[src/rtl/wb_timer_if.sv]
// rtl/wb_timer_if.sv - Wishbone pipelined-mode bus bundle shared by CPU master and I/O slaves
interface if_wb (
  input logic clk,
  input logic rst
);
  logic [15:0] adr;
  logic [15:0] dat_m;
  logic [15:0] dat_s;
  logic        cyc;
  logic        stb;
  logic        we;
  logic        stall;
  logic        ack;

  modport slave  (input clk, rst, adr, dat_m, cyc, stb, we, output dat_s, stall, ack);
  modport master (input clk, rst, dat_s, stall, ack, output adr, dat_m, cyc, stb, we);
endinterface

[src/rtl/wb_timer.sv]
// rtl/wb_timer.sv - Wishbone slave 16-bit prescaled interval timer with match irq
// Optional input capture is enabled by defining WB_TIMER_CAPTURE_EN.
module wb_timer #(
  parameter logic [15:0] RST_RELOAD = 16'hFFFF
) (
  if_wb.slave  wb,
  output logic irq
`ifdef WB_TIMER_CAPTURE_EN
  ,
  input  logic cap
`endif
);

  logic        acc, wr;
  logic [2:0]  a;
  logic        wr_ctrl, wr_count, wr_reload, wr_status;
  logic        en, irq_en, auto_reload;
  logic [7:0]  prescale, pre;
  logic [15:0] count, reload, capture;
  logic        match, capf;
  logic        tick, hit, cap_edge;
  logic        ack_q;
  logic [15:0] dat_q, rd_data;
  logic        unused_adr;

  assign acc        = wb.cyc & wb.stb;
  assign wr         = acc & wb.we;
  assign a          = wb.adr[2:0];
  assign unused_adr = &{1'b0, wb.adr[15:3]};
  assign wr_ctrl    = wr & (a == 3'd0);
  assign wr_count   = wr & (a == 3'd1);
  assign wr_reload  = wr & (a == 3'd2);
  assign wr_status  = wr & (a == 3'd3);

  assign tick = en & (pre == prescale);
  assign hit  = tick & (count == reload);

  assign wb.stall = 1'b0;
  assign wb.ack   = ack_q;
  assign wb.dat_s = dat_q;

`ifdef WB_TIMER_CAPTURE_EN
  // Two synchroniser flops, third flop remembers the previous level for edge detect.
  logic [2:0] cap_sync;
  always_ff @(posedge wb.clk or posedge wb.rst) begin
    if (wb.rst) cap_sync <= 3'b000;
    else        cap_sync <= {cap_sync[1:0], cap};
  end
  assign cap_edge = cap_sync[1] & ~cap_sync[2];
`else
  assign cap_edge = 1'b0;
`endif

  always_comb begin
    rd_data = 16'h0000;
    case (a)
      3'd0:    rd_data = {prescale, 5'b00000, auto_reload, irq_en, en};
      3'd1:    rd_data = count;
      3'd2:    rd_data = reload;
      3'd3:    rd_data = {14'h0000, capf, match};
      3'd4:    rd_data = capture;
      default: rd_data = 16'h0000;
    endcase
  end

  always_ff @(posedge wb.clk or posedge wb.rst) begin
    if (wb.rst) begin
      ack_q       <= 1'b0;
      dat_q       <= 16'h0000;
      irq         <= 1'b0;
      en          <= 1'b0;
      irq_en      <= 1'b0;
      auto_reload <= 1'b0;
      prescale    <= 8'h00;
      pre         <= 8'h00;
      count       <= 16'h0000;
      reload      <= RST_RELOAD;
      match       <= 1'b0;
      capf        <= 1'b0;
      capture     <= 16'h0000;
    end else begin
      ack_q <= acc;
      dat_q <= (acc & ~wb.we) ? rd_data : 16'h0000;
      irq   <= match & irq_en;

      // Any CTRL or COUNT write restarts the prescale phase.
      if (wr_ctrl | wr_count | ~en | tick) pre <= 8'h00;
      else                                 pre <= pre + 8'd1;

      if (wr_ctrl) begin
        en          <= wb.dat_m[0];
        irq_en      <= wb.dat_m[1];
        auto_reload <= wb.dat_m[2];
        prescale    <= wb.dat_m[15:8];
      end else if (hit & ~auto_reload) begin
        en <= 1'b0;
      end

      if (wr_count)    count <= wb.dat_m;
      else if (hit)    count <= auto_reload ? 16'h0000 : count;
      else if (tick)   count <= count + 16'd1;

      if (wr_reload) reload <= wb.dat_m;

      // Hardware set beats software clear in the same cycle.
      match <= hit      | (match & ~(wr_status & wb.dat_m[0]));
      capf  <= cap_edge | (capf  & ~(wr_status & wb.dat_m[1]));
      if (cap_edge) capture <= count;
    end
  end

endmodule

[src/flat_wrapper.sv]
// flat-port wrapper written by rule: the top's interface ports become plain ports
module wb_timer_flat 
#(
  parameter logic [15:0] RST_RELOAD = 16'hFFFF
)
  (irq, clk, rst, wb_adr, wb_dat_m, wb_cyc, wb_stb, wb_we, wb_dat_s, wb_stall, wb_ack);
  if_wb wb_i (.clk(clk), .rst(rst));
  output logic irq;
  input wire logic clk;
  input wire logic rst;
  input wire logic [$bits(wb_i.adr)-1:0] wb_adr;
  input wire logic [$bits(wb_i.dat_m)-1:0] wb_dat_m;
  input wire logic [$bits(wb_i.cyc)-1:0] wb_cyc;
  input wire logic [$bits(wb_i.stb)-1:0] wb_stb;
  input wire logic [$bits(wb_i.we)-1:0] wb_we;
  output wire logic [$bits(wb_i.dat_s)-1:0] wb_dat_s;
  output wire logic [$bits(wb_i.stall)-1:0] wb_stall;
  output wire logic [$bits(wb_i.ack)-1:0] wb_ack;
  assign wb_i.adr = wb_adr;
  assign wb_i.dat_m = wb_dat_m;
  assign wb_i.cyc = wb_cyc;
  assign wb_i.stb = wb_stb;
  assign wb_i.we = wb_we;
  assign wb_dat_s = wb_i.dat_s;
  assign wb_stall = wb_i.stall;
  assign wb_ack = wb_i.ack;
  wb_timer #(.RST_RELOAD(RST_RELOAD)) u_core (.wb(wb_i), .irq(irq));
endmodule
[config.mk]
export PLATFORM = ihp-sg13g2
export DESIGN_NAME = wb_timer_flat
export DESIGN_NICKNAME = d
export VERILOG_FILES = /design/src/rtl/wb_timer_if.sv /design/src/rtl/wb_timer.sv /design/src/flat_wrapper.sv
export SDC_FILE = /design/constraint.sdc
export NUM_CORES = 1
export LEC_CHECK = 0
export BUFFER_PORTS_ARGS = -buffer_cell sg13g2_buf_2
export CAP_MARGIN = 20
export CORE_MARGIN = 20
export CORE_UTILIZATION = 54
export DETAILED_ROUTE_END_ITERATION = 16
export PLACE_DENSITY = 0.89
export SYNTH_ARGS = -nofsm -noshare
export SYNTH_HDL_FRONTEND = slang
export SYNTH_SLANG_ARGS = --single-unit
[constraint.sdc]
create_clock -name clk -period 2.66 [get_ports clk]
set_input_delay 0.133 -clock clk [delete_from_list [all_inputs] [get_ports clk]]
set_output_delay 0.133 -clock clk [all_outputs]
set_load 0.005 [all_outputs]
==> summary.txt, run 1 <==
Run status
  – Outcome: finished with violations
  – Failing checks: fanout limit

Clock tree
  – Master cell of the clock root buffer: buf_4
  – Number of clock sinks seen by CTS: 71
  – Skew-Pair Late Insertion Delay: 0.34 ns
  – Clk pin slew, worst setup/hold paths: 0.03 ns
  – Number of buffers created by CTS: 17
  – Maximum count of clock buffers along a single path: 2
  – Post_cts resized: 0
  – # hold bufs at CTS: 18
  – TritonCTS clock tree: built
  – Post-CTS Setup Bufs: 0
  – Number of H-tree levels: 4

Finish
  – Net count reported at finish: 514
  – Synthesis-to-finish area growth: 17.8%
  – Final design utilization: 67.1%
  – Ratio of cells with drive above 1 in the final layout: 13.0%
  – Number of diodes: 0

Synth
  – Total of flip-flops plus latches after synthesis: 71
  – Portion of synthesized cell area occupied by the leading cell type: 52.3%
  – Most area-hungry cell type in the Yosys netlist: dfrbpq_1
  – Most used flip-flop cell after synthesis: dfrbpq_1
  – Synth cell types: 31
  – Area of the mapped netlist: 0.00666 mm²
  – Warning count from the yosys run: 1
  – Synth top area cells: dfrbpq_1 (52%), mux2_1 (5.7%), a22oi_1 (5.1%), nand2_1 (4.6%), xnor2_1 (4.4%)
  – Synthesized net count: 422
  – Mean Syn Cell Area: 17.3 µm²
  – Count of mapped cells out of synthesis: 385
  – Post-synthesis sequential area ratio: 52.3%

Global routing
  – Number of global-route vias before repair: 3199
  – Maximum number of pins on one net before global-route repair: 17
  – Global-route wire length before repair: 20900 µm
  – Aggregate global routing overflow: 0
  – Number of antenna violations at the first check in global routing: 0
  – Gr usage total: 8.29%

Route
  – Length of the first detailed-routing pass in iterations: 4
  – Post-route DRC: 0
  – Number of vias per cell after detailed routing: 6.72
  – Post-detailed-route wirelength per cell: 27.7 µm
  – Detail Route Antenna Nets: 0
  – Number of vias in the routed layout: 3251
  – Detailed router's first-iteration violation count: 265
  – Routed wl Metal3: 5450 µm
  – Detail Route Metal4 WL: 1110 µm
  – Total wirelength of the detailed-routed design: 13400 µm
  – Highest metal layer used by the detailed router: Metal5
  – DRT Metal2 WL: 6830 µm

Floorplan
  – Initial Util: 57.0%
  – Core Region: 0.0117 mm²
  – Std-Cell Rows: 28
  – Die width: 151 µm
  – Number of tapcells: 0
  – Vertical extent of the die: 151 µm
  – DIE AREA: 0.0228 mm²
  – Number of I/O pins: 56

Timing
  – Post-route minimum period: 1.73 ns
  – Setup skew after layout: 0.00810 ns
  – Final count of pins violating max slew: 0
  – Final critical-path setup slack: 0.930 ns
  – Pins over their fanout limit: 1
  – Actual slew at the worst max-slew pin: 0.339 ns
  – Hold Vio Cnt, Final: 0
  – Period Utilization, post-route: 65.0%
  – Remaining max-slew budget at the tightest pin: 86.5%
  – Top achievable clock speed: 578 MHz
  – RSZ-0062 raised after global routing: false
  – Final Hold Slack: 0.0424 ns
  – Final-report setup violation count: 0
  – Final sum of negative setup slack: 0 ns

Hold path
  – Worst hold path type: primary input to flip-flop

Power and ir drop
  – Clock network fraction of total power: 26.6%
  – Register share of total power: 61.5%
  – Net switching power of the design: 576 µW
  – Leakage: 0.296 µW
  – Max VDD drop: 0.00679 V
  – Share of total power in combinational logic: 11.9%
  – Switching share of power: 20.4%
  – Design internal power: 2250 µW
  – Power per Cell Area: 361 mW/mm²

Critical path
  – Worst-path cell with the longest stage delay: o21ai_1
  – Critical Path Start Type: flip-flop
  – Critical path data arrival time: 1.93 ns
  – Crit Path Category: flip-flop to flip-flop
  – Worst setup EP type: flip-flop
  – Cell repeated most along the worst path: o21ai_1
  – Worst Path Required: 2.86 ns
  – Worst-path fanout max: 7
  – Delay of the slowest cell on the worst path: 0.31 ns
  – Critical path, cell by cell: xnor2_1 > nor4_1 > nand4_1 > o21ai_1 > buf_1 > a22oi_1 > o21ai_1

Flow run
  – Reported max-cap violation count: 0

Placed design
  – Final estimated routing congestion in global placement: 0.477
  – Count of input and output buffers: 41
  – Detailed-placement wirelength estimate: 9920 µm
  – Dpl ws: 0.980 ns
==> worst paths after layout <==
| check | start | end | slack, ns | cells after the start |
|---|---|---|---|---|
| max | u_core.count[2]$_DFFE_PP0P_ | u_core.count[13]$_DFFE_PP0P_ | 0.93 | 7 |
| max reg2reg | u_core.count[2]$_DFFE_PP0P_ | u_core.count[13]$_DFFE_PP0P_ | 0.93 | 7 |
| max in group asynchronous | rst | u_core.wb.dat_s[0]$_DFF_PP0_ | 1.84 | 5 |
| min reg2reg | u_core.capf$_DFF_PP0_ | u_core.capf$_DFF_PP0_ | 0.27 | 1 |
| min | wb_we | u_core.wb.dat_s[8]$_DFF_PP0_ | 0.04 | 4 |
| min in group asynchronous | rst | u_core.pre[7]$_DFF_PP0_ | 0.11 | 2 |
==> cell usage after synthesis, types with 5 or more instances <==
cell type	n
buf_2	5
nand4_1	11
mux2_1	21
xor2_1	11
buf_1	12
o21ai_1	27
nand2_1	42
nor2_1	39
inv_1	26
xnor2_1	20
nor4_1	5
dfrbpq_1	71
a22oi_1	31
and2_1	5
nand2b_1	8
a21oi_1	14
nand3_1	10
==> per-layer routing <==
metal	up-vias	track usage, %
Metal1	1587	-
Metal2	1463	22.5
Metal3	199	11.7
Metal4	2	0.349
Metal5	-	0
==> power by group through the flow <==
stage / clock, µW / sequential [µW] / combinational, µW
final: 751 / 1740 / 337
after global routing: 802 / 1760 / 366
after CTS: 758 / 1740 / 327
after detailed placement: 0 / 1750 / 306
after global placement: 0 / 1750 / 292
after floorplan: 0 / 1720 / 233
==> final cells by class <==
class                      instances  area, µm²
clock buffer                      17        392
inverter                          27        149
multi-input combinational        268       2860
timing repair buffer              91        898
sequential                        71       3480
fill                             529       3850
tie                                1       7.26
clock inverter                     9       49.0
==> per-stage QoR <==
step           area (µm²)  power (µW)  std cells
6_report             7840        2830        484
3_5_place_dp         7100        2060        440
5_1_grt              7840        2920        484
4_1_cts              7840        2820        484
3_3_place_gp         7100        2040        440
2_1_floorplan        6660        1950        385
==> cell families (layout without fill, tap and decap cells) <==
family	count (synthesis)	in the layout	share of synthesized area, %
buf+inv	45	144	4.58
compound gates	74	74	11.0
simple gates	140	140	18.4
flops	71	71	52.3
mux	23	23	6.87
xor+xnor	31	31	6.76
other cells	1	1	0.109
==> worst max-delay path, delay by kind of cell, from the launching register on <==
kind | cells | cell delay (ns)
AOI/OAI and AO/OA | 3 | 0.53
buffers and inverters | 1 | 0.21
xor gates and xnor gates | 1 | 0.12
and+or+nand+nor | 2 | 0.49
DFF | 1 | 0.25
==> flip-flops by register name, summed over array words and instances, names as in the netlist <==
register	count
u_core.auto_reload	1
u_core.prescale	8
u_core.irq	1
u_core.pre	8
u_core.wb.ack	1
u_core.match	1
u_core.wb.dat_s	16
u_core.count	16
u_core.capf	1
u_core.en	1
u_core.reload	16
u_core.irq_en	1
==> placed cells by master, fill, tap and decap left out <==
cell type | synthesis | final
dfrbpq_1 | 71 | 71
nand2_1 | 42 | 42
buf_2 | 5 | 41
nor2_1 | 39 | 39
inv_1 | 26 | 35
buf_1 | 12 | 32
a22oi_1 | 31 | 31
o21ai_1 | 27 | 27
mux2_1 | 21 | 21
xnor2_1 | 20 | 20
dlygate4sd3_1 | 0 | 18
buf_8 | 1 | 16
a21oi_1 | 14 | 14
xor2_1 | 11 | 11
nand4_1 | 11 | 11
nand3_1 | 10 | 10
nand2b_1 | 8 | 8
nor4_1 | 5 | 5
and2_1 | 5 | 5
and4_1 | 4 | 4
nor3_1 | 4 | 4
nand3b_1 | 3 | 3
nor2b_1 | 3 | 3
nor3_2 | 2 | 2
mux4_1 | 2 | 2
a21o_1 | 2 | 2
nor4_2 | 1 | 1
inv_2 | 1 | 1
nor2_2 | 1 | 1
or4_1 | 1 | 1
or3_1 | 1 | 1
tielo | 1 | 1
buf_4 | 0 | 1
Power figures use the tool's default switching activity.
==> inputs of run 2 (changes only) <==
- ABC_AREA: not set -> 1
- CORE_UTILIZATION: 54 -> 51
- PLACE_DENSITY: 0.89 -> 0.88
- clock period: 2.66 -> 1.55 ns (I/O delays scaled with it)
==> summary.txt, run 2 <==
Timing
  – Actual slew at the worst max-slew pin: 0.348 ns
  – RSZ-0062 raised after global routing: false
  – Top achievable clock speed: 697 MHz
  – Setup skew after layout: 0.00931 ns
  – Period Utilization, post-route: 92.6%
  – Hold Vio Cnt, Final: 0
  – Remaining max-slew budget at the tightest pin: 86.1%
  – Final Hold Slack: 0.0468 ns
  – Pins over their fanout limit: 1
  – Final-report setup violation count: 0
  – Final sum of negative setup slack: 0 ns
  – Post-route minimum period: 1.44 ns
  – Final count of pins violating max slew: 0

Clock tree
  – Number of clock sinks seen by CTS: 71
  – TritonCTS clock tree: built
  – Skew-Pair Late Insertion Delay: 0.34 ns
  – Maximum count of clock buffers along a single path: 2
  – Master cell of the clock root buffer: buf_4
  – Clk pin slew, worst setup/hold paths: 0.03 ns
  – Number of buffers created by CTS: 17
  – Number of H-tree levels: 4

Synth
  – Dominant cell by count in the synthesized netlist: dfrbpq_1
  – Warning count from the yosys run: 1
  – Synth cell types: 26
  – Post-synthesis sequential area ratio: 55.2%
  – Mean Syn Cell Area: 16.0 µm²
  – Most used flip-flop cell after synthesis: dfrbpq_1
  – Synthesized net count: 430
  – Portion of synthesized cell area occupied by the leading cell type: 55.2%
  – Area of the mapped netlist: 0.00630 mm²
  – Total of flip-flops plus latches after synthesis: 71
  – Synth top area cells: dfrbpq_1 (55%), nand2_1 (7.8%), o21ai_1 (5.5%), a22oi_1 (5.0%), nor2_1 (4.4%)
  – Count of mapped cells out of synthesis: 393
  – Most area-hungry cell type in the Yosys netlist: dfrbpq_1
  – Leading post-synthesis cells by instance count: dfrbpq_1 (71), nand2_1 (68), inv_1 (42), nor2_1 (38), o21ai_1 (38)

Critical path
  – Worst Path Required: 1.77 ns
  – Worst setup EP type: flip-flop
  – Critical path data arrival time: 1.66 ns
  – RR Endpoint: u_core.count[8]$_DFFE_PP0P_
  – Delay of the slowest cell on the worst path: 0.22 ns
  – Cell repeated most along the worst path: nand2b_1
  – Levels on crit path: 10
  – Buf+Inv Stages, Crit Path: 2
  – Critical Path Start Type: flip-flop
  – Worst-path fanout max: 6
  – Register-to-register setup slack: 0.11 ns
  – Worst Setup SP: u_core.prescale[5]$_DFFE_PP0P_
  – Worst-path cell with the longest stage delay: dfrbpq_1
  – Worst path top cell family by delay: simple AND/OR/NAND/NOR gates
  – Crit Path Category: flip-flop to flip-flop
  – Critical path, cell by cell: xnor2_1 > nand3_1 > nand2b_1 > nor2_1 > o21ai_1 > nand2_2 > inv_2 > buf_1 > nor3_1 > nand2b_1
  – Worst reg2reg path depth: 10
  – Startpoint of the worst register-to-register path: u_core.prescale[5]$_DFFE_PP0P_

Global routing
  – Gr usage total: 7.53%
  – Global-route wire length before repair: 19100 µm
  – Number of antenna violations at the first check in global routing: 0
  – Number of global-route vias before repair: 3035
  – Aggregate global routing overflow: 0
  – Maximum number of pins on one net before global-route repair: 17

Power and ir drop
  – Net switching power of the design: 1030 µW
  – Power per Cell Area: 652 mW/mm²
  – Clock network fraction of total power: 25.7%
  – Design internal power: 4000 µW
  – Switching share of power: 20.5%
  – Max VDD drop: 0.00696 V
  – Share of total power in combinational logic: 13.0%
  – Register share of total power: 61.3%
  – Leakage: 0.301 µW

Finish
  – Net count reported at finish: 541
  – Most common cell after layout, fill and taps aside: dfrbpq_1
  – Number of filler cells placed in the layout: 572
  – Ratio of cells with drive above 1 in the final layout: 14.1%
  – Number of diodes: 0
  – Commonest cells after routing, fill and taps aside: dfrbpq_1 (68), nand2_1 (67), inv_1 (51)
  – Synthesis-to-finish area growth: 22.5%

Floorplan
  – Initial Util: 53.7%
  – Vertical extent of the die: 151 µm
  – Std-Cell Rows: 28
  – Number of I/O pins: 56
  – Number of tapcells: 0
  – Core Region: 0.0117 mm²
  – DIE AREA: 0.0228 mm²
  – Die width: 151 µm

Placed design
  – Count of input and output buffers: 41
  – Detailed-placement wirelength estimate: 9260 µm
  – Final estimated routing congestion in global placement: 0.483

Run status
  – Outcome: finished with violations
  – Failing checks: fanout limit

Route
  – Routed wl Metal3: 5000 µm
  – Length of the first detailed-routing pass in iterations: 4
  – Detail Route Metal4 WL: 724 µm
  – Post-route DRC: 0
  – Number of vias in the routed layout: 3072
  – Number of vias per cell after detailed routing: 6.01
  – Post-detailed-route wirelength per cell: 23.9 µm
  – Total wirelength of the detailed-routed design: 12200 µm
  – DRT Metal2 WL: 6480 µm
  – Detailed router's first-iteration violation count: 165
  – Detail Route Antenna Nets: 0

Hold path
  – Instance count along the most critical hold path: 4
  – Hold worst-path end: u_core.capf$_DFF_PP0_
  – Origin of the worst min-delay path: wb_adr[1]
  – Worst hold path type: primary input to flip-flop

Flow run
  – Reported max-cap violation count: 0
run 2: worst min-delay path: cells and delay by family:
family	cells	cell delay (ns)
AND/OR/NAND/NOR	2	0.11
AO/OA/AOI/OAI	1	0.07
buffers and inverters	1	0.07
run 2: repair_timing:
action,CTS,global route
setup buffers,0,7
hold buffers,19,0
resized for setup,0,5
endpoints found under the hold margin,46,0
endpoints found under the setup margin,0,16
run 2: logic make-up (layout without fill, tap and decap cells):
kind of cell	count (synthesis)	in the layout	share of synthesized area (%)
AO/OA/AOI/OAI	87	87	13.6
XOR/XNOR	20	20	4.61
buffers and inverters	55	173	5.16
flip-flops	71	71	55.2
multiplexers	7	7	2.02
other	1	1	0.115
AND/OR/NAND/NOR	152	152	19.3
run 2: routing by layer:
layer,vias up,GRT usage [%],part of all wire [%]
Metal1,1589,-,-
Metal2,1375,19.2,53
Metal4,2,0.225,5.9
Metal3,106,11.6,41
Metal5,-,0,0.15
run 2: metrics by stage:
stage / std cells / utilization [%] / cell area (µm²) / total power [µW] / setup slack (ns)
3_3_place_gp: 458 / 58.6 / 6880 / 3660 / 0.167
6_report: 511 / 65.7 / 7710 / 5030 / 0.115
3_5_place_dp: 459 / 58.7 / 6890 / 3700 / 0.0673
5_1_grt: 511 / 65.7 / 7710 / 5230 / 0.000905
2_1_floorplan: 393 / - / 6300 / 3490 / 0.0269
4_1_cts: 504 / 65.1 / 7640 / 5030 / 0.0533
run 2: worst max-delay path by stage:
stage               slack [ns]                              to
global route            0.0009    u_core.count[12]$_DFFE_PP0P_
CTS                       0.05     u_core.count[0]$_DFFE_PP0P_
detailed placement        0.07     u_core.count[0]$_DFFE_PP0P_
floorplan                 0.03  u_core.auto_reload$_DFFE_PP0P_
global placement          0.17    u_core.count[12]$_DFFE_PP0P_
finish                    0.11     u_core.count[8]$_DFFE_PP0P_
run 2: area by class of cell:
cell class	count	area (µm²)	area share [%]
Clock buffer	17	392	5.08
Clock inverter	9	49.0	0.635
Inverter	43	236	3.06
Multi-Input combinational cell	266	2490	32.3
Sequential cell	71	3480	45.2
Tie cell	1	7.26	0.0941
Timing Repair Buffer	104	1050	13.7
run 2: power by group through the flow:
| stage | registers, µW | logic, µW | clock network, µW |
|---|---|---|---|
| 2_1_floorplan | 3040 | 448 | 0 |
| 3_3_place_gp | 3080 | 577 | 0 |
| 3_5_place_dp | 3100 | 607 | 0 |
| 4_1_cts | 3070 | 642 | 1310 |
| 5_1_grt | 3110 | 723 | 1400 |
| 6_report | 3080 | 652 | 1300 |
